This design was run with a modified .lib file in place of the original IHP SG13G2 PDK's. Gate delays, capacitances and power were changed (see the excerpt below), so these are not the results of the original IHP SG13G2. The PDK's .lef, .gds and wire RC files are unchanged.

File: src/rtl/dmem_arb_pkg.sv
// Shared definitions for the data-memory arbiter: port identities, address
// classification bit and the read-response record.
package dmem_arb_pkg;

  typedef enum logic {
    PORT_CPU = 1'b0,
    PORT_DBG = 1'b1
  } port_e;

  localparam int unsigned MMIO_BIT = 31;

  typedef struct packed {
    logic        valid;
    port_e       port;
    logic [31:0] addr;
  } rsp_t;

endpackage

File: src/rtl/dmem_arb_rsp.sv
// Response stage: remembers the read granted last cycle, steers DMEM read
// data to that port and holds the read-mux selection address.
module dmem_arb_rsp
  import dmem_arb_pkg::*;
(
  input  logic        clk,
  input  logic        rst,
  input  logic        rd_gnt,
  input  port_e       rd_port,
  input  logic [31:0] rd_addr,
  input  logic [31:0] mem_rdata,
  output logic [31:0] mem_fetch_addr,
  output logic        p0_rvalid,
  output logic [31:0] p0_rdata,
  output logic        p1_rvalid,
  output logic [31:0] p1_rdata
);

  rsp_t rsp;

  // Address and port keep their last read value; only valid tracks every edge.
  always_ff @(posedge clk or posedge rst) begin
    if (rst) begin
      rsp <= '0;
    end else begin
      rsp.valid <= rd_gnt;
      if (rd_gnt) begin
        rsp.port <= rd_port;
        rsp.addr <= rd_addr;
      end
    end
  end

  always_comb begin
    mem_fetch_addr = rsp.addr;
    p0_rvalid      = rsp.valid && (rsp.port == PORT_CPU);
    p1_rvalid      = rsp.valid && (rsp.port == PORT_DBG);
    p0_rdata       = p0_rvalid ? mem_rdata : '0;
    p1_rdata       = p1_rvalid ? mem_rdata : '0;
  end

endmodule

File: src/rtl/dmem_arbiter.sv
// Two-port data-memory arbiter: CPU port has priority, the debug/loader port
// is protected by a starvation limit and may lock the grant for bursts.
module dmem_arbiter
  import dmem_arb_pkg::*;
#(
  parameter int unsigned STARVE_LIMIT = 4,
  parameter int unsigned CNT_W        = 3
) (
  input  logic        clk,
  input  logic        rst,
  input  logic        p0_req,
  input  logic        p0_we,
  input  logic [31:0] p0_addr,
  input  logic [31:0] p0_wdata,
  output logic        p0_gnt,
  output logic        p0_rvalid,
  output logic [31:0] p0_rdata,
  input  logic        p1_req,
  input  logic        p1_we,
  input  logic [31:0] p1_addr,
  input  logic [31:0] p1_wdata,
  output logic        p1_gnt,
  output logic        p1_rvalid,
  output logic [31:0] p1_rdata,
  input  logic        p1_lock,
  output logic        mem_we,
  output logic [31:0] mem_ask_addr,
  output logic [31:0] mem_fetch_addr,
  output logic [31:0] mem_wdata,
  input  logic [31:0] mem_rdata
);

  localparam logic [CNT_W-1:0] LIMIT = CNT_W'(STARVE_LIMIT);

  logic [CNT_W-1:0] starve_cnt;
  logic             lock_owner;
  logic             rd_gnt;
  port_e            rd_port;

  // Grant outputs are gated by rst so every output reads 0 during reset.
  always_comb begin
    p0_gnt = 1'b0;
    p1_gnt = 1'b0;
    if (!rst) begin
      if (p1_req && (lock_owner || (starve_cnt == LIMIT))) p1_gnt = 1'b1;
      else if (p0_req)                                      p0_gnt = 1'b1;
      else if (p1_req)                                      p1_gnt = 1'b1;
    end
  end

  always_comb begin
    mem_we       = 1'b0;
    mem_ask_addr = '0;
    mem_wdata    = '0;
    if (!rst) begin
      mem_ask_addr = p1_gnt ? p1_addr  : p0_addr;
      mem_wdata    = p1_gnt ? p1_wdata : p0_wdata;
      mem_we       = (p0_gnt && p0_we) || (p1_gnt && p1_we);
    end
    rd_gnt  = (p0_gnt && !p0_we) || (p1_gnt && !p1_we);
    rd_port = p1_gnt ? PORT_DBG : PORT_CPU;
  end

  always_ff @(posedge clk or posedge rst) begin
    if (rst) begin
      starve_cnt <= '0;
      lock_owner <= 1'b0;
    end else begin
      if (p1_req && !p1_gnt)
        starve_cnt <= (starve_cnt == LIMIT) ? starve_cnt : starve_cnt + CNT_W'(1);
      else
        starve_cnt <= '0;

      if (p1_gnt && p1_lock)       lock_owner <= 1'b1;
      else if (!p1_lock || !p1_req) lock_owner <= 1'b0;
    end
  end

  dmem_arb_rsp u_rsp (
    .clk            (clk),
    .rst            (rst),
    .rd_gnt         (rd_gnt),
    .rd_port        (rd_port),
    .rd_addr        (mem_ask_addr),
    .mem_rdata      (mem_rdata),
    .mem_fetch_addr (mem_fetch_addr),
    .p0_rvalid      (p0_rvalid),
    .p0_rdata       (p0_rdata),
    .p1_rvalid      (p1_rvalid),
    .p1_rdata       (p1_rdata)
  );

endmodule

File: config.mk
export PLATFORM = ihp-sg13g2
export DESIGN_NAME = dmem_arbiter
export DESIGN_NICKNAME = d
export VERILOG_FILES = /design/src/rtl/dmem_arb_pkg.sv /design/src/rtl/dmem_arb_rsp.sv /design/src/rtl/dmem_arbiter.sv
export SDC_FILE = /design/constraint.sdc
export NUM_CORES = 1
export LEC_CHECK = 0
export BUFFER_PORTS_ARGS = -buffer_cell sg13g2_buf_1
export CAP_MARGIN = 20
export CORE_MARGIN = 20
export CORE_UTILIZATION = 40
export CTS_CLUSTER_DIAMETER = 200
export DETAILED_ROUTE_END_ITERATION = 16
export HOLD_SLACK_MARGIN = 0.08
export LIB_FILES = /design/modified/sg13g2_stdcell_typ_1p20V_25C.lib
export PLACE_DENSITY = 0.87
export RECOVER_POWER = 100
export SYNTH_ARGS = -nofsm -noshare
export SYNTH_HDL_FRONTEND = slang
export SYNTH_SLANG_ARGS = --single-unit
export TNS_END_PERCENT = 1
File: constraint.sdc
create_clock -name clk -period 3.75 [get_ports clk]
set_input_delay 0.75 -clock clk [delete_from_list [all_inputs] [get_ports clk]]
set_output_delay 0.75 -clock clk [all_outputs]
set_load 0.1 [all_outputs]
File: ihp-sg13g2_excerpts/config.mk
# From ihp-sg13g2/config.mk (excerpt)
# The design's config.mk overrides what is set with ?=.
export DONT_USE_CELLS += \
sg13g2_lgcp_1 \
sg13g2_sighold \
sg13g2_slgcp_1 \
sg13g2_dfrbp_2
export IO_PLACER_V ?= Metal2
export IO_PLACER_H ?= Metal3
export MIN_ROUTING_LAYER    ?= Metal2
export MAX_ROUTING_LAYER    ?= Metal5
File: ihp-sg13g2_excerpts/tech.lef
# From ihp-sg13g2/lef/sg13g2_tech.lef (excerpt)
LAYER Metal1
  TYPE ROUTING ;
  DIRECTION HORIZONTAL ;
  PITCH 0.42 ;
  WIDTH 0.16 ;
END Metal1
LAYER Metal2
  TYPE ROUTING ;
  DIRECTION VERTICAL ;
  PITCH 0.48 ;
  WIDTH 0.20 ;
END Metal2
LAYER Metal3
  TYPE ROUTING ;
  DIRECTION HORIZONTAL ;
  PITCH 0.42 ;
  WIDTH 0.20 ;
END Metal3
LAYER Metal4
  TYPE ROUTING ;
  DIRECTION VERTICAL ;
  PITCH 0.48 ;
  WIDTH 0.20 ;
END Metal4
LAYER Metal5
  TYPE ROUTING ;
  DIRECTION HORIZONTAL ;
  PITCH 0.42 ;
  WIDTH 0.20 ;
END Metal5
# From ihp-sg13g2/lef/sg13g2_stdcell.lef (excerpt)
SITE CoreSite
  CLASS CORE ;
  SIZE 0.48 BY 3.78 ;
END CoreSite
File: ihp-sg13g2_excerpts/setRC.tcl
# From ihp-sg13g2/setRC.tcl (excerpt)
# Resistance in kohm and capacitance in pF, per um of wire. Final timing uses extracted values instead.
set_layer_rc -layer Metal2 -resistance 2.53519E-03 -capacitance 1.69121E-04
set_layer_rc -layer Metal3 -resistance 1.54329E-03 -capacitance 1.82832E-04
set_layer_rc -layer Metal4 -resistance 6.31424E-04 -capacitance 1.66454E-04
set_layer_rc -layer Metal5 -resistance 6.84051E-04 -capacitance 8.57431E-05
set_wire_rc -signal -resistance 2.07259E-03 -capacitance 1.73072E-04
set_wire_rc -clock -resistance 2.48603E-03 -capacitance 1.44812E-04
File: ihp-sg13g2_excerpts/modified/cells.lib
/* modified .lib (not the original values) */
/* An excerpt, not the whole library; the values are the modified ones that the flow read. It holds,
   for a selection of cell families, the type with the most total area after synthesis of run 1.
   Some cells of the worst setup path after synthesis of run 1 are included. Some of that path's
   arcs have their delay table, with only the index points near the path's slews and loads. Of an
   arc's conditions, only those that set its delay on the path are kept. Further tables are
   examples, with their first few index points only. Other cells, attributes and tables are omitted.
   */
/* /design/modified/sg13g2_stdcell_typ_1p20V_25C.lib (modified) */
library (sg13g2_stdcell_typ_1p20V_25C) {
  delay_model : table_lookup;
  capacitive_load_unit (1,pf);
  leakage_power_unit : "1pW";
  time_unit : "1ns";
  voltage_unit : "1V";
  input_threshold_pct_fall : 50;
  input_threshold_pct_rise : 50;
  nom_voltage : 1.2;
  output_threshold_pct_fall : 50;
  output_threshold_pct_rise : 50;
  slew_lower_threshold_pct_fall : 20;
  slew_lower_threshold_pct_rise : 20;
  slew_upper_threshold_pct_fall : 80;
  slew_upper_threshold_pct_rise : 80;
  power_lut_template (POWER_7x7ds1) {
    variable_1 : input_transition_time;
    variable_2 : total_output_net_capacitance;
  }
  lu_table_template (TIMING_DELAY_7x7ds1) {
    variable_1 : input_net_transition;
    variable_2 : total_output_net_capacitance;
  }
  power_lut_template (passive_POWER_7x1ds1) {
    variable_1 : input_transition_time;
  }
  cell (sg13g2_a21o_1) {
    area : 12.7008;
    pin (X) {
      direction : "output";
      function : "((A1*A2)+B1)";
      timing () {
        related_pin : "B1";
        timing_sense : positive_unate;
        timing_type : combinational;
        when : "(A1 * !A2)";
        cell_rise (TIMING_DELAY_7x7ds1) {
          index_1 ("0.0186, 0.0966");
          index_2 ("0.0648, 0.108");
          values ( \
            "0.252756, 0.381755", \
            "0.29122, 0.420226" \
          );
        }
      }
    }
    pin (A1) {
      direction : "input";
      capacitance : 0.00285346;
    }
    pin (A2) {
      direction : "input";
      capacitance : 0.00294771;
    }
    pin (B1) {
      direction : "input";
      capacitance : 0.00276321;
    }
  }
  cell (sg13g2_a21oi_1) {
    area : 9.072;
    cell_leakage_power : 250.705;
    pin (Y) {
      direction : "output";
      function : "!((A1*A2)+B1)";
    }
    pin (A1) {
      direction : "input";
      capacitance : 0.00316462;
    }
    pin (A2) {
      direction : "input";
      capacitance : 0.00320196;
    }
    pin (B1) {
      direction : "input";
      capacitance : 0.0030222;
    }
  }
  cell (sg13g2_and2_1) {
    area : 9.072;
    cell_leakage_power : 250.45;
    pin (X) {
      direction : "output";
      function : "(A*B)";
      timing () {
        related_pin : "B";
        timing_sense : positive_unate;
        timing_type : combinational;
        cell_rise (TIMING_DELAY_7x7ds1) {
          index_1 ("0.6408, 1.263, 2.5074");
          index_2 ("0.001, 0.0234, 0.039");
          values ( \
            "0.274802, 0.38914, 0.449993", \
            "0.351796, 0.48461, 0.547853", \
            "0.452655, 0.615077, 0.685151" \
          );
        }
      }
      internal_power () {
        related_pin : "B";
        rise_power (POWER_7x7ds1) {
          index_1 ("0.0186, 0.0966");
          index_2 ("0.001, 0.0234, 0.039");
          values ( \
            "0.013906, 0.0146222, 0.0146264", \
            "0.0134673, 0.0141084, 0.0142798" \
          );
        }
      }
    }
    pin (A) {
      direction : "input";
      capacitance : 0.00361044;
    }
    pin (B) {
      direction : "input";
      capacitance : 0.00360129;
    }
  }
  cell (sg13g2_and2_2) {
    area : 10.8864;
    pin (X) {
      direction : "output";
      function : "(A*B)";
      timing () {
        related_pin : "B";
        timing_sense : positive_unate;
        timing_type : combinational;
        cell_fall (TIMING_DELAY_7x7ds1) {
          index_1 ("0.0186, 0.0966");
          index_2 ("0.001, 0.0468");
          values ( \
            "0.105041, 0.196231", \
            "0.160946, 0.25336" \
          );
        }
      }
    }
    pin (A) {
      direction : "input";
      capacitance : 0.00360487;
    }
    pin (B) {
      direction : "input";
      capacitance : 0.00362557;
    }
  }
  cell (sg13g2_buf_1) {
    area : 7.2576;
    cell_leakage_power : 199.674;
    pin (X) {
      direction : "output";
      function : "A";
      timing () {
        related_pin : "A";
        timing_sense : positive_unate;
        timing_type : combinational;
        cell_rise (TIMING_DELAY_7x7ds1) {
          index_1 ("0.0186, 0.0966, 0.174");
          index_2 ("0.001, 0.0234, 0.039");
          values ( \
            "0.056162, 0.130306, 0.179547", \
            "0.093761, 0.168628, 0.217949", \
            "0.11728, 0.19298, 0.242208" \
          );
        }
      }
    }
    pin (A) {
      direction : "input";
      capacitance : 0.00233129;
    }
  }
  cell (sg13g2_dfrbpq_1) {
    area : 48.9888;
    cell_leakage_power : 964.875;
    pin (Q) {
      direction : "output";
      function : "IQ";
      timing () {
        related_pin : "CLK";
        timing_sense : non_unate;
        timing_type : rising_edge;
        cell_rise (TIMING_DELAY_7x7ds1) {
          index_1 ("0.0186, 0.0966");
          index_2 ("0.001, 0.0234, 0.039");
          values ( \
            "0.182885, 0.259221, 0.3099", \
            "0.226843, 0.303851, 0.354667" \
          );
        }
      }
    }
    pin (CLK) {
      direction : "input";
      capacitance : 0.0034898;
      internal_power () {
        rise_power (passive_POWER_7x1ds1) {
          index_1 ("0.0186, 0.0966");
          values ( \
            "0.0163493, 0.0157775" \
          );
        }
      }
    }
    pin (D) {
      direction : "input";
      capacitance : 0.00178872;
    }
    pin (RESET_B) {
      direction : "input";
      capacitance : 0.00640919;
    }
    ff (IQ,IQN) {
      clear : "RESET_B'";
      clocked_on : "CLK";
      next_state : "D";
    }
  }
  cell (sg13g2_inv_1) {
    area : 5.4432;
    cell_leakage_power : 69.9336;
    pin (Y) {
      direction : "output";
      function : "!(A)";
      timing () {
        related_pin : "A";
        timing_sense : negative_unate;
        timing_type : combinational;
        cell_rise (TIMING_DELAY_7x7ds1) {
          index_1 ("0.0186, 0.0966, 0.174");
          index_2 ("0.001, 0.0234, 0.039");
          values ( \
            "0.0230325, 0.0950845, 0.143513", \
            "0.0446134, 0.142664, 0.193023", \
            "0.0553944, 0.180354, 0.236585" \
          );
        }
      }
    }
    pin (A) {
      direction : "input";
      capacitance : 0.00309685;
    }
  }
  cell (sg13g2_mux2_1) {
    area : 18.144;
    cell_leakage_power : 443.41;
    pin (X) {
      direction : "output";
      function : "(!S*A0)+(S*A1)";
      timing () {
        related_pin : "A0";
        timing_sense : positive_unate;
        timing_type : combinational;
        cell_rise (TIMING_DELAY_7x7ds1) {
          index_1 ("0.0186, 0.0966, 0.174");
          index_2 ("0.001, 0.0234, 0.039");
          values ( \
            "0.0878716, 0.166418, 0.21579", \
            "0.127371, 0.206288, 0.255768", \
            "0.154251, 0.234161, 0.283799" \
          );
        }
      }
      internal_power () {
        related_pin : "S";
        rise_power (POWER_7x7ds1) {
          index_1 ("0.0186, 0.0966, 0.174");
          index_2 ("0.001, 0.0234");
          values ( \
            "0.0143413, 0.0149426", \
            "0.014197, 0.0147678", \
            "0.0141477, 0.0146067" \
          );
        }
      }
    }
    pin (A0) {
      direction : "input";
      capacitance : 0.00397619;
    }
    pin (A1) {
      direction : "input";
      capacitance : 0.00412499;
    }
    pin (S) {
      direction : "input";
      capacitance : 0.00722194;
    }
  }
  cell (sg13g2_nand2_1) {
    area : 7.2576;
    cell_leakage_power : 119.431;
    pin (Y) {
      direction : "output";
      function : "!(A*B)";
      timing () {
        related_pin : "A";
        timing_sense : negative_unate;
        timing_type : combinational;
        cell_rise (TIMING_DELAY_7x7ds1) {
          index_1 ("0.0186, 0.0966");
          index_2 ("0.001, 0.0234");
          values ( \
            "0.0393021, 0.150268", \
            "0.0756107, 0.224057" \
          );
        }
      }
    }
    pin (A) {
      direction : "input";
      capacitance : 0.00378057;
    }
    pin (B) {
      direction : "input";
      capacitance : 0.00390134;
    }
  }
  cell (sg13g2_nor2_1) {
    area : 7.2576;
    cell_leakage_power : 149.262;
    pin (Y) {
      direction : "output";
      function : "!(A+B)";
    }
    pin (A) {
      direction : "input";
      capacitance : 0.00307109;
    }
    pin (B) {
      direction : "input";
      capacitance : 0.00294825;
    }
  }
  cell (sg13g2_nor3_1) {
    area : 9.072;
    pin (Y) {
      direction : "output";
      function : "!(A+B+C)";
      timing () {
        related_pin : "B";
        timing_sense : negative_unate;
        timing_type : combinational;
        cell_rise (TIMING_DELAY_7x7ds1) {
          index_1 ("0.0186, 0.0966");
          index_2 ("0.039, 0.0648, 0.108");
          values ( \
            "0.557493, 0.866037, 1.38293", \
            "0.597356, 0.906885, 1.4247" \
          );
        }
      }
    }
    pin (A) {
      direction : "input";
      capacitance : 0.00304109;
    }
    pin (B) {
      direction : "input";
      capacitance : 0.00305248;
    }
    pin (C) {
      direction : "input";
      capacitance : 0.00292775;
    }
  }
  cell (sg13g2_o21ai_1) {
    area : 9.072;
    cell_leakage_power : 149.435;
    pin (Y) {
      direction : "output";
      function : "!((A1+A2)*B1)";
      timing () {
        related_pin : "A1";
        timing_sense : negative_unate;
        timing_type : combinational;
        cell_rise (TIMING_DELAY_7x7ds1) {
          index_1 ("0.0186, 0.0966");
          index_2 ("0.001, 0.0234, 0.039");
          values ( \
            "0.103604, 0.346622, 0.513025", \
            "0.14779, 0.39685, 0.563692" \
          );
        }
      }
    }
    pin (A1) {
      direction : "input";
      capacitance : 0.00310183;
    }
    pin (A2) {
      direction : "input";
      capacitance : 0.00307335;
    }
    pin (B1) {
      direction : "input";
      capacitance : 0.00295286;
    }
  }
  cell (sg13g2_xnor2_1) {
    area : 14.5152;
    cell_leakage_power : 397.325;
    pin (Y) {
      direction : "output";
      function : "!(A^B)";
      timing () {
        related_pin : "A";
        timing_sense : non_unate;
        timing_type : combinational;
        cell_rise (TIMING_DELAY_7x7ds1) {
          index_1 ("0.0186, 0.0966");
          index_2 ("0.001, 0.0234, 0.039");
          values ( \
            "0.0582038, 0.199464, 0.295691", \
            "0.0876734, 0.233884, 0.330501" \
          );
        }
      }
    }
    pin (A) {
      direction : "input";
      capacitance : 0.00719589;
    }
    pin (B) {
      direction : "input";
      capacitance : 0.00651304;
    }
  }
}
Results with the modified .lib:
## Word level (Yosys, flattened, before mapping)

Index checks and enable logic that the tools add are counted.
W data, S select, Z words.

- Bits in registers: 38
- Input bits: 167

- $add $sub $neg: 1
- Equal/unequal tests: 2
- Mux-type cells: 19
- Bitwise gates (word level): 1
- Reduce and logical (&&, ||, !) cells: 19

Operator list:

| cell | count |
|---|---|
| $mux W32 | 6 |
| $mux W1 | 11 |
| $logic_and A1 B1 Y1 | 9 |
| $mux W3 | 2 |
| $logic_not A1 Y1 | 5 |
| $logic_or A1 B1 Y1 | 4 |
| $add A3 B1 Y3 const B | 1 |
| $eq A3 B3 Y1 const B | 1 |
| $ne A2 B2 Y1 const B | 1 |
| $reduce_bool A2 Y1 | 1 |
| $not A1 Y1 | 1 |

## Longest topological paths before layout

Gate-level depths: netlist of run 1.

- Depth in word-level cells: 8
- Mapped depth: 8
- Mapped depth without buffers: 5

## By module

Synthesis of run 1 repeated with hierarchy kept, for this count alone.

- Cell total of the unflattened synthesis: 356
- Area, all modules: 5998.4 sq um

By module, submodules not included:

| module | times used | cells an instance | area an instance (sq um) |
|---|---|---|---|
| dmem_arb_rsp | 1 | 178 | 3443.7 |
| dmem_arbiter | 1 | 178 | 2554.7 |

## Least setup slack after synthesis of run 1

No wires, ideal clock.

- Kind: in2out
- From: input p1_req
- To: output mem_we
- Arrival: 3.126 ns
- Data required time: 3.000 ns
- Path slack: -0.126 ns
- Cell stages on the path: 5
- Path buffers: 0
- Cell sequence: nor2b_2 > and2_2 > nor3_1 > and2_1 > a21o_1

- Elaborated cells on any way between the ends: 11
- Those cells by class: mux (7); reduce/logical (4)

RTL lines:

| item | line | RTL |
|---|---|---|
| start, declared | dmem_arbiter.sv:18 | `input logic p1_req,` |
| $logic_and A1 B1 Y1 | dmem_arbiter.sv:45 | `if (p1_req && (lock_owner \|\| (starve_cnt == LIMIT))) p1_gnt = 1'b1;` |
| $mux W1 | dmem_arbiter.sv:45 |  |
| $mux W1 | dmem_arbiter.sv:44 | `if (!rst) begin` |
| named net p0_gnt | dmem_arbiter.sv:15 | `output logic p0_gnt,` |
| $logic_and A1 B1 Y1 | dmem_arbiter.sv:58 | `mem_we = (p0_gnt && p0_we) \|\| (p1_gnt && p1_we);` |
| $logic_or A1 B1 Y1 | dmem_arbiter.sv:58 |  |
| $mux W1 | dmem_arbiter.sv:55 | `if (!rst) begin` |
| end, declared | dmem_arbiter.sv:26 | `output logic mem_we,` |

The timed path passes the listed nets, and every way through them passes these cells.

## Worst setup path in the final report of run 1

- From: input p1_req
- To: output mem_wdata[0]

- Word-level cells in the longest chain between the ends: 6
- Elaborated cells on any way between the ends: 7
- Those cells by class: mux (6); reduce/logical (1)

RTL lines:

| item | line | RTL |
|---|---|---|
| $mux W1 | dmem_arbiter.sv:47 | `else if (p1_req) p1_gnt = 1'b1;` |
| $mux W1 | dmem_arbiter.sv:46 | `else if (p0_req) p0_gnt = 1'b1;` |
| $mux W1 * | dmem_arbiter.sv:45 |  |
| $mux W1 * | dmem_arbiter.sv:44 |  |
| $mux W32 * | dmem_arbiter.sv:57 | `mem_wdata = p1_gnt ? p1_wdata : p0_wdata;` |
| $mux W32 * | dmem_arbiter.sv:55 |  |
| end, declared | dmem_arbiter.sv:29 | `output logic [31:0] mem_wdata,` |

Mark *: on every way between the ends. The rest lies on a longest branch, timed or not.

## Cells and area after synthesis of run 1, for the excerpt's cell types

Instances and area:

| library cell | count | area (sq um) |
|---|---|---|
| dfrbpq_1 | 38 | 1861.6 |
| mux2_1 | 64 | 1161.2 |
| and2_1 | 99 | 898.1 |
| nand2_1 | 68 | 493.5 |
| buf_1 | 48 | 348.4 |
| a21oi_1 | 33 | 299.4 |
| nor2_1 | 4 | 29.0 |
| nor3_1 | 2 | 18.1 |
| o21ai_1 | 2 | 18.1 |
| xnor2_1 | 1 | 14.5 |
| a21o_1 | 1 | 12.7 |
| and2_2 | 1 | 10.9 |
| inv_1 | 2 | 10.9 |
| types not in the excerpt (12) | 25 | 395.5 |
| all cells | 388 | 5572.0 |

## Slew, load and delay along the worst setup path after synthesis of run 1

No wires, ideal clock.

- Kind: in2out
- Arrival at the input port: 0.7500 ns

Arcs:

| library cell | timing arc | transitions | slew at the input (ns) | output load (pF) | cell delay (ns) | arrival at the output (ns) |
|---|---|---|---|---|---|---|
| nor2b_2 | B_N to Y | fall to fall | 0.0000 | 0.0066 | 0.0940 | 0.8440 |
| and2_2 | B to X | fall to fall | 0.0464 | 0.0089 | 0.1408 | 0.9848 |
| nor3_1 | B to Y | fall to rise | 0.0430 | 0.1037 | 1.3442 | 2.3291 |
| and2_1 | B to X | rise to rise | 1.7685 | 0.0028 | 0.4046 | 2.7337 |
| a21o_1 | B1 to X | rise to rise | 0.0889 | 0.1000 | 0.3925 | 3.1262 |

- Arrival: 3.1262 ns
- Data required time: 3.0000 ns
- Path slack: -0.1262 ns

Results with the modified .lib:
==> results of run 1 <==
==> flip-flops by register name, summed over array words and instances, names as in the netlist <==
name	count
lock_owner	1
starve_cnt	3
u_rsp.mem_fetch_addr	32
u_rsp.rsp	2
==> critical path: stages <==
cell	delay (ns)
buf_1	0.13
nor2b_1	0.21
and2_1	0.20
nand3b_1	0.27
buf_1	0.24
buf_1	0.24
nand2_1	0.18
a21oi_1	0.10
buf_1	0.41
==> per-layer routing <==
layer / vias to the layer above / wire length [µm] / track usage, %
Metal1: 1910 / - / -
Metal2: 1697 / 12000 / 30.5
Metal3: 148 / 8320 / 14.3
Metal4: 0 / 660 / 0.0928
Metal5: - / 0 / 0
==> per-stage QoR <==
| stage | std cells | util (%) |
|---|---|---|
| 4_1_cts | 715 | 63.5 |
| 3_3_place_gp | 704 | 62.3 |
| 6_report | 715 | 59.6 |
| 5_1_grt | 715 | 59.6 |
| 3_5_place_dp | 704 | 62.3 |
| 2_1_floorplan | 388 | - |
==> power breakdown <==
part	internal (mW)	switching (mW)
Combinational	0.263	0.691
Clock	0.140	0.104
Sequential	0.957	0.0295
==> final timing paths <==
| kind | from | end | depth (start not counted) |
|---|---|---|---|
| setup / recovery | p1_req | mem_wdata[0] | 9 |
| hold / removal | u_rsp.mem_fetch_addr[0] | u_rsp.mem_fetch_addr[0] | 1 |
| setup reg to reg | starve_cnt[2] | u_rsp.mem_fetch_addr[15] | 7 |
| hold reg to reg | u_rsp.mem_fetch_addr[0] | u_rsp.mem_fetch_addr[0] | 1 |
| max in group asynchronous | rst | u_rsp.mem_fetch_addr[17] | 5 |
| min in group asynchronous | rst | starve_cnt[0] | 2 |
==> layout by cell type, fill, tap and decap left out, types with 3 or more instances in the layout <==
| master | instances |
|---|---|
| a21oi_1 | 33 |
| and2_1 | 100 |
| buf_1 | 362 |
| buf_2 | 11 |
| buf_4 | 13 |
| buf_8 | 4 |
| dfrbpq_1 | 38 |
| mux2_1 | 64 |
| nand2_1 | 68 |
| nor2_1 | 4 |
| nor2b_1 | 3 |
==> kinds of logic after synthesis <==
logic type	after synthesis	share of synthesized area [%]
AND/OR/NAND/NOR	181	27.4
buffers and inverters	65	11.4
multiplexers	64	20.8
AO/OA/AOI/OAI	38	6.45
flip-flops	38	33.4
XOR/XNOR	2	0.521
==> area by class of cell <==
class / instances / area share [%]
sequential: 38 / 23.4
multi-input combinational: 285 / 38.6
clock buffer: 11 / 2.01
timing repair buffer: 379 / 35.9
inverter: 2 / 0.137
==> qor.yml, run 1 <==
outcome:
  status: "complete, no violations"
cells_and_area:
  nets: 882
  ff_latch_area_um2: 1860
  multi_input_area_um2: 3070
  drive_gt1_share_pct: 4.06
  postLayoutCellArea_um2: 7950
  diodes: 0
  syn2layout_area_growth_pct: 42.7
  nFillCells: 763
global_route:
  grt.total_usage_pct: 10.7
  grt_first_pass_wirelength_mm: 29.2
  grt_max_degree: 9
  antenna_found_initial: 0
  overflow: 0
  first_global_vias: 3674
logic_synthesis:
  syn_area_per_cell_um2: 14.4
  ys_types: 25
  syn_nets: 555
  yosys_register_bits: 38
  yosysWarnings: 1
  ys_top_cells_by_area: "dfrbpq_1 (33%), mux2_1 (21%), and2_1 (16%), nand2_1 (8.9%), buf_1 (6.3%)"
  yosys.area.top_type: "dfrbpq_1"
  synth_cells: 388
  ys_seq_area_share_pct: 33.4
  synth.most_common_cell: "and2_1"
  ys.flop_type: "dfrbpq_1"
  syn-cell-area_um2: 5570
  yosys.area.top_type_share_pct: 33.4
  synthTopCellsByCount: "and2_1 (99), nand2_1 (68), mux2_1 (64)"
timing:
  hold_ws_ns: 0.385
  final-setup-viol-count: 0
  slew_headroom_pct: 79.8
  clock.fmax_ghz: 0.288
  tightest_slew_ns: 0.508
  setup_slack_ns: 0.277
  min_period_ns: 3.47
  fin_crit_sh_pct: 92.6
  skew_ns: 0.00657
  hold_viol: 0
  drv_slew: 0
  drv_fanout: 0
  rsz0062_at_grt: "false"
  fin_setup_tns_ns: 0
floorplanning:
  tap-cell-count: 0
  die_x_um: 158
  die_area_um2: 25000
  die_h_um: 158
  rows: 30
  ios: 332
  core_um2: 13300
  start_util_pct: 41.8
power:
  power_density_nw_per_um2: 275
  total_leakage_power_nw: 506
  p_total_mw: 2.19
  vdd_drop_max_v: 0.00581
route:
  drtIter0Drc: 166
  vias_per_cell: 5.25
  wirelength_mm: 21.0
  drc: 0
  num_vias: 3755
  firstDrtPassIters: 4
  wire_per_inst_um: 29.4
  final_antenna_net_count: 0
placed_design:
  place_area_um2: 8310
  pre_cts_ws_ns: 0.401
  io_buffers: 331
  hpwlAfterDp_mm: 19.0
  place.gp.congestion: 0.634
run:
  cap_violations: 0
clocking:
  clockBufferDepth: 2
  postCtsSetupBuffers: 0
  ctsHtreeMaxLevel: 3
  cts_buffers: 9
  clockRootBuffer: "buf_4"
  clock-sinks: 38
  clkTransAtPathRegs_ns: 0.05
  cts.repair.resized: 0
  cts_tree: "done"
  clkLatencyLatePin_ns: 0.26
  postCtsHoldBufs: 0
setup_path:
  worstSetupStartpointType: "primary input"
  end_kind: "output port"
  path_class: "primary input to output port"
  required_ns: 3.00
  timing.reg2reg.setup_slack_ns: 1.54
  arrival_ns: 2.72
  cp_max_fo: 8
min_path:
  min_path_type: "flip-flop to flip-flop"
(Power assumes the default switching activity.)
==> run 2, diff against run 1 <==
==> constraint.sdc (replaced) <==
create_clock -name clk -period 3.2 [get_ports clk]
set_input_delay 0.64 -clock clk [delete_from_list [all_inputs] [get_ports clk]]
set_output_delay 0.64 -clock clk [all_outputs]
set_load 0.1 [all_outputs]
Results with the modified .lib:
==> run 2 against run 1 <==
Effect of this change:
- first-iteration DRC count increased by 14%
- clock power grew 17%
- register-to-register slack worse by 0.81 ns
- via count is 1.4% higher
- clock skew increased by 0.0011 ns
- non-clock buffer count is the same
- worst setup slack got worse by 0.10 ns
- total power grew 18%
- sequential power increased by 18%
- core utilization increased by 1.3 points
- worst hold slack got worse by 0.0066 ns
- critical endpoint is now mem_wdata[27]
==> qor.yml, run 2 (same netlist as run 1, synthesis figures left out) <==
outcome:
  status: "complete, no violations"
route:
  drc: 0  # unchanged
  vias_per_cell: 5.32  # +1.4%
  firstDrtPassIters: 4  # unchanged
  drtIter0Drc: 189  # +14%
  wire_per_inst_um: 29.7  # +0.95%
  wirelength_mm: 21.2  # +0.95%
  final_antenna_net_count: 0  # unchanged
  num_vias: 3807  # +1.4%
cells_and_area:
  post-route-util_pct: 60.9  # +1.3 points
  diodes: 0  # unchanged
  nFillCells: 760  # -0.39%
  fin_cells: 715  # unchanged
  syn2layout_area_growth_pct: 45.7
  nets: 882  # unchanged
  final_common_cell: "buf_1"
  largest_register_ffs: 32  # unchanged
  final_cell_mix: "buf_1 (321), and2_1 (100), nand2_1 (68)"
  drive_gt1_share_pct: 9.93  # +5.9 points
setup_path:
  cp_max_fo: 8  # unchanged
  cpPeakStageDelay_ns: 0.27  # -0.14 ns
  timing.reg2reg.setup_slack_ns: 0.73  # -0.81 ns
  path_buf_inv: 4  # unchanged
  path_class: "primary input to output port"
  required_ns: 2.56  # -0.44 ns
  crit_chain: "buf_1 > nor2b_2 > and2_1 > nand3b_1 > buf_1 > buf_1 > nand2_1 > a21oi_1 > buf_2"
  arrival_ns: 2.38  # -0.34 ns
  crit_family: "buffers and inverters"
  cp_common_cell: "buf_1"
  worstSetupStartpointType: "primary input"
  end_kind: "output port"
  slowest_stage: "buf_2"
power:
  switching_share_pct: 37.5  # -0.25 points
  clock_power_share_pct: 11.1  # about the same
  power_density_nw_per_um2: 318  # +16%
  p_switching_mw: 0.968  # +17%
  vdd_drop_max_v: 0.00373  # -36%
  p_comb_share_pct: 44.1  # +0.4 points
  total_leakage_power_nw: 505  # -0.15%
  p_int_mw: 1.61  # +19%
  p_total_mw: 2.58  # +18%
  p_seq_share_pct: 44.8  # -0.4 points
timing:
  final-setup-viol-count: 0  # unchanged
  slew_headroom_pct: 79.6  # -0.14 points
  drv_fanout: 0  # unchanged
  clock.fmax_ghz: 0.331
  drv_slew: 0  # unchanged
  hold_viol: 0  # unchanged
  fin_crit_sh_pct: 94.5
  skew_ns: 0.00767  # +0.00109 ns
  rsz0062_at_grt: "false"
  min_period_ns: 3.02
  tightest_slew_ns: 0.511  # +0.00347 ns
  fin_setup_tns_ns: 0  # unchanged
floorplanning:
  die_area_um2: 25000  # unchanged
  die_h_um: 158  # unchanged
  ios: 332  # unchanged
  tap-cell-count: 0  # unchanged
  rows: 30  # unchanged
  core_um2: 13300  # unchanged
  die_x_um: 158  # unchanged
  start_util_pct: 41.8  # unchanged
clocking:
  postCtsHoldBufs: 0  # unchanged
  clkLatencyLatePin_ns: 0.26  # about the same
  clockBufferDepth: 2  # unchanged
  clkTransAtPathRegs_ns: 0.05  # about the same
  cts_tree: "done"
  ctsHtreeMaxLevel: 3  # unchanged
  clock-sinks: 38  # unchanged
  cts_buffers: 9  # unchanged
  clockRootBuffer: "buf_4"
min_path:
  min_path_type: "flip-flop to flip-flop"
placed_design:
  place.gp.congestion: 0.624  # -1.5%
  dp_cells: 704  # unchanged
  io_buffers: 331  # unchanged
  hpwlAfterDp_mm: 19.0  # -0.19%
global_route:
  grt_first_pass_wirelength_mm: 29.1  # -0.40%
  overflow: 0  # unchanged
  first_global_vias: 3633  # -1.1%
  grt.total_usage_pct: 10.7  # -0.016 points
  grt_max_degree: 9  # unchanged
  antenna_found_initial: 0  # unchanged
run:
  cap_violations: 0  # unchanged
[run 2: cell types whose count changed in the layout (fill, tap and decap cells not counted)]
cell     change
buf_4       +22
nor2b_1      -1
nor2b_2      +1
buf_2       +21
buf_8        -2
buf_1       -41
[run 2: worst register-to-register path, delay by kind of cell, from the launching register on]
kind | cells | stage delay [ns]
DFF | 1 | 0.24
and+or+nand+nor | 3 | 0.58
AOI/OAI and AO/OA | 1 | 0.35
buffers and inverters | 3 | 0.87
muxes | 1 | 0.28
[run 2: cell type report]
| class | count | area [µm²] | area share, % |
|---|---|---|---|
| Clock buffer | 11 | 160 | 1.97 |
| Sequential cell | 38 | 1860 | 22.9 |
| Timing Repair Buffer | 379 | 3020 | 37.1 |
| Inverter | 2 | 10.9 | 0.134 |
| Multi-Input combinational cell | 285 | 3070 | 37.8 |
[run 2: what timing repair did]
action	in CTS	in global routing
gates resized for setup	0	1
setup endpoints to repair	0	1
setup buffers	0	0
[run 2: power by group through the flow]
stage               logic, mW  clock network [mW]  registers (mW)
floorplan               0.938                   0            1.16
global placement         1.21                   0            1.17
detailed placement       1.23                   0            1.17
CTS                      1.23               0.291            1.16
global route             1.17               0.307            1.16
finish                   1.14               0.287            1.16
[run 2: layer usage]
metal	global-route usage (%)	vias to the layer above	part of all wire [%]	routed length, µm
Metal2	29.6	1752	56	11900
Metal5	0	-	0.033	7
Metal1	-	1918	-	-
Metal4	0.315	2	3.0	637
Metal3	14.8	135	41	8620
[run 2: metrics by stage]
step	worst slack [ns]	area, µm²	hold WS, ns
floorplan	-0.0899	5580	0.335
global placement	0.346	8650	0.366
detailed placement	0.107	8660	0.368
CTS	0.106	8820	0.386
global route	0.0369	8120	0.395
finish	0.176	8120	0.378
[run 2: final timing paths]
path                            cells past startpoint                  endpoint           from
min in group asynchronous                           2  u_rsp.mem_fetch_addr[13]            rst
worst max register to register                      8  u_rsp.mem_fetch_addr[29]  starve_cnt[2]
worst min-delay path                                2             u_rsp.rsp[32]  u_rsp.rsp[32]
worst max-delay path                                9             mem_wdata[27]         p1_req
max in group asynchronous                           5  u_rsp.mem_fetch_addr[29]            rst
worst min register to register                      2             u_rsp.rsp[32]  u_rsp.rsp[32]
==> run 3, diff against run 2 <==
--- a/config.mk
+++ b/config.mk
@@ -9,6 +9,7 @@
 export CAP_MARGIN = 20
 export CORE_MARGIN = 20
 export CORE_UTILIZATION = 40
+export CTS_BUF_LIST = sg13g2_buf_8
 export CTS_CLUSTER_DIAMETER = 200
 export DETAILED_ROUTE_END_ITERATION = 16
 export HOLD_SLACK_MARGIN = 0.08
Results with the modified .lib:
==> run 3 against run 2 <==
Effect of this change:
- sequential cell count is the same
- sequential power is essentially flat
- register-to-register slack gained 0.05 ns
- fmax grew 0.23%
- global-route usage is essentially flat
- wire length grew 0.41%
- worst setup slack gained 0.0071 ns
- die area is the same
- final cell count is the same
- clock-buffer cell count shrank 2
- largest power group unchanged
==> qor.yml, run 3 (same netlist as run 1, synthesis figures left out) <==
setup_path:
  cp-startpoint: "p1_req"
  cp_max_fo: 8  # unchanged
  end_kind: "output port"
  required_ns: 2.56  # about the same
  crit_chain: "buf_1 > nor2b_2 > and2_1 > nand3b_1 > buf_1 > buf_1 > nand2_1 > a21oi_1 > buf_2"
  worstSetupStartpointType: "primary input"
  arrival_ns: 2.38  # about the same
  slowest_stage: "buf_2"
  cp_common_cell: "buf_1"
  path_buf_inv: 4  # unchanged
  reg2reg_from: "starve_cnt[2]"
  path_class: "primary input to output port"
  crit_family: "buffers and inverters"
  cpPeakStageDelay_ns: 0.27  # about the same
route:
  drtIter0Drc: 182  # -3.7%
  wirelength_metal2_mm: 12.0  # +0.14%
  final_antenna_net_count: 0  # unchanged
  wirelength_mm: 21.3  # +0.41%
  vias_per_cell: 5.28  # -0.81%
  wl_metal3_mm: 8.65  # +0.36%
  num_vias: 3776  # -0.81%
  wire_per_inst_um: 29.8  # +0.41%
  drc: 0  # unchanged
  firstDrtPassIters: 4  # unchanged
  metal4WireLength_um: 680  # +6.8%
timing:
  drv_fanout: 0  # unchanged
  drv_slew: 0  # unchanged
  min_period_ns: 3.02  # -0.00705 ns
  clock.fmax_ghz: 0.331  # +0.23%
  slew_headroom_pct: 79.6  # about the same
  fin_crit_sh_pct: 94.3  # -0.22 points
  hold_viol: 0  # unchanged
  final-setup-viol-count: 0  # unchanged
  skew_ns: 0.00362  # -0.00405 ns
  hold_ws_ns: 0.372  # -0.00569 ns
  fin_setup_tns_ns: 0  # unchanged
  rsz0062_at_grt: "false"
  setup_slack_ns: 0.183  # +0.00705 ns
  tightest_slew_ns: 0.511  # +0.0000314 ns
floorplanning:
  tap-cell-count: 0  # unchanged
  die_x_um: 158  # unchanged
  die_area_um2: 25000  # unchanged
  core_um2: 13300  # unchanged
  rows: 30  # unchanged
  die_h_um: 158  # unchanged
  start_util_pct: 41.8  # unchanged
  ios: 332  # unchanged
clocking:
  clockBufferDepth: 2  # unchanged
  cts_tree: "done"
  clock-sinks: 38  # unchanged
  postCtsHoldBufs: 0  # unchanged
  postCtsSetupBuffers: 0  # unchanged
  clkLatencyLatePin_ns: 0.20  # -0.06 ns
  ctsHtreeMaxLevel: 3  # unchanged
  clockRootBuffer: "buf_8"
  cts_buffers: 9  # unchanged
  clkTransAtPathRegs_ns: 0.03  # -0.02 ns
min_path:
  min_from: "u_rsp.rsp[32]"
  min_path_type: "flip-flop to flip-flop"
cells_and_area:
  diodes: 0  # unchanged
  nFillCells: 754  # -0.79%
  final_cell_mix: "buf_1 (321), and2_1 (100), nand2_1 (68)"
  drive_gt1_share_pct: 9.65  # -0.28 points
  largest_register_ffs: 32  # unchanged
  final_common_cell: "buf_1"
  nets: 882  # unchanged
  post-route-util_pct: 61.4  # +0.48 points
  syn2layout_area_growth_pct: 46.9
global_route:
  grt_max_degree: 9  # unchanged
  overflow: 0  # unchanged
  antenna_found_initial: 0  # unchanged
  first_global_vias: 3620  # -0.36%
  grt.total_usage_pct: 10.7  # +0.016 points
  grt_first_pass_wirelength_mm: 29.2  # +0.42%
power:
  vdd_drop_max_v: 0.00911  # +140%
  p_seq_share_pct: 42.8  # -2.0 points
  total_leakage_power_nw: 505  # about the same
  p_switching_mw: 0.982  # +1.5%
  switching_share_pct: 36.3  # -1.2 points
  p_comb_share_pct: 42.0  # -2.1 points
  p_int_mw: 1.73  # +7.0%
  clock_power_share_pct: 15.2  # +4.1 points
  power_density_nw_per_um2: 331  # +4.1%
  p_total_mw: 2.71  # +5.0%
run:
  cap_violations: 0  # unchanged
outcome:
  status: "complete, no violations"
placed_design:
  pre_cts_ws_ns: 0.107  # unchanged
  io_buffers: 331  # unchanged
  hpwlAfterDp_mm: 19.0  # unchanged
  place.gp.congestion: 0.624  # unchanged
## run 3: per-stage QoR
stage               instance area (µm²)  instances
floorplan                          5580        388
global placement                   8650        703
detailed placement                 8660        704
CTS                                8890        715
global route                       8180        715
finish                             8180        715
## run 3: repair_timing
item                                   4_1_cts  5_1_grt
resized for setup                            0        1
setup endpoints to repair                    0        1
endpoints found under the hold margin        0        0
## run 3: final cells by class
class | instances | area, µm² | share of cell area (%)
multi-input cells | 285 | 3070 | 37.5
repair buffers | 379 | 3020 | 36.9
flip-flops and latches | 38 | 1860 | 22.7
clock buffers | 9 | 212 | 2.59
clock inverters | 2 | 10.9 | 0.133
inverters | 2 | 10.9 | 0.133
## run 3: final timing paths
kind	depth (start not counted)	endpoint	slack (ns)
min reg2reg	2	u_rsp.rsp[32]	0.37
max in group asynchronous	5	u_rsp.mem_fetch_addr[29]	1.34
min in group asynchronous	2	u_rsp.mem_fetch_addr[13]	0.93
max reg2reg	8	u_rsp.mem_fetch_addr[29]	0.78
min	2	u_rsp.rsp[32]	0.37
max	9	mem_wdata[27]	0.18
## run 3: worst reg2reg max path, stage by stage, from the launching register on
cell      delay (ns)
dfrbpq_1        0.23
nor2b_2         0.20
and2_1          0.20
nand3b_1        0.18
buf_1           0.21
a21o_1          0.35
buf_1           0.33
buf_1           0.31
mux2_1          0.26
## run 3: power groups by stage
stage | sequential (mW) | combinational (mW) | clock, mW
2_1_floorplan | 1.16 | 0.938 | 0
3_3_place_gp | 1.17 | 1.21 | 0
3_5_place_dp | 1.17 | 1.23 | 0
4_1_cts | 1.16 | 1.23 | 0.418
5_1_grt | 1.17 | 1.17 | 0.434
6_report | 1.16 | 1.14 | 0.412
## run 3: metal layers
metal / part of all wire, % / global-route usage, %
Metal5: 0 / 0
Metal2: 56 / 29.7
Metal3: 41 / 14.7
Metal4: 3.2 / 0.315
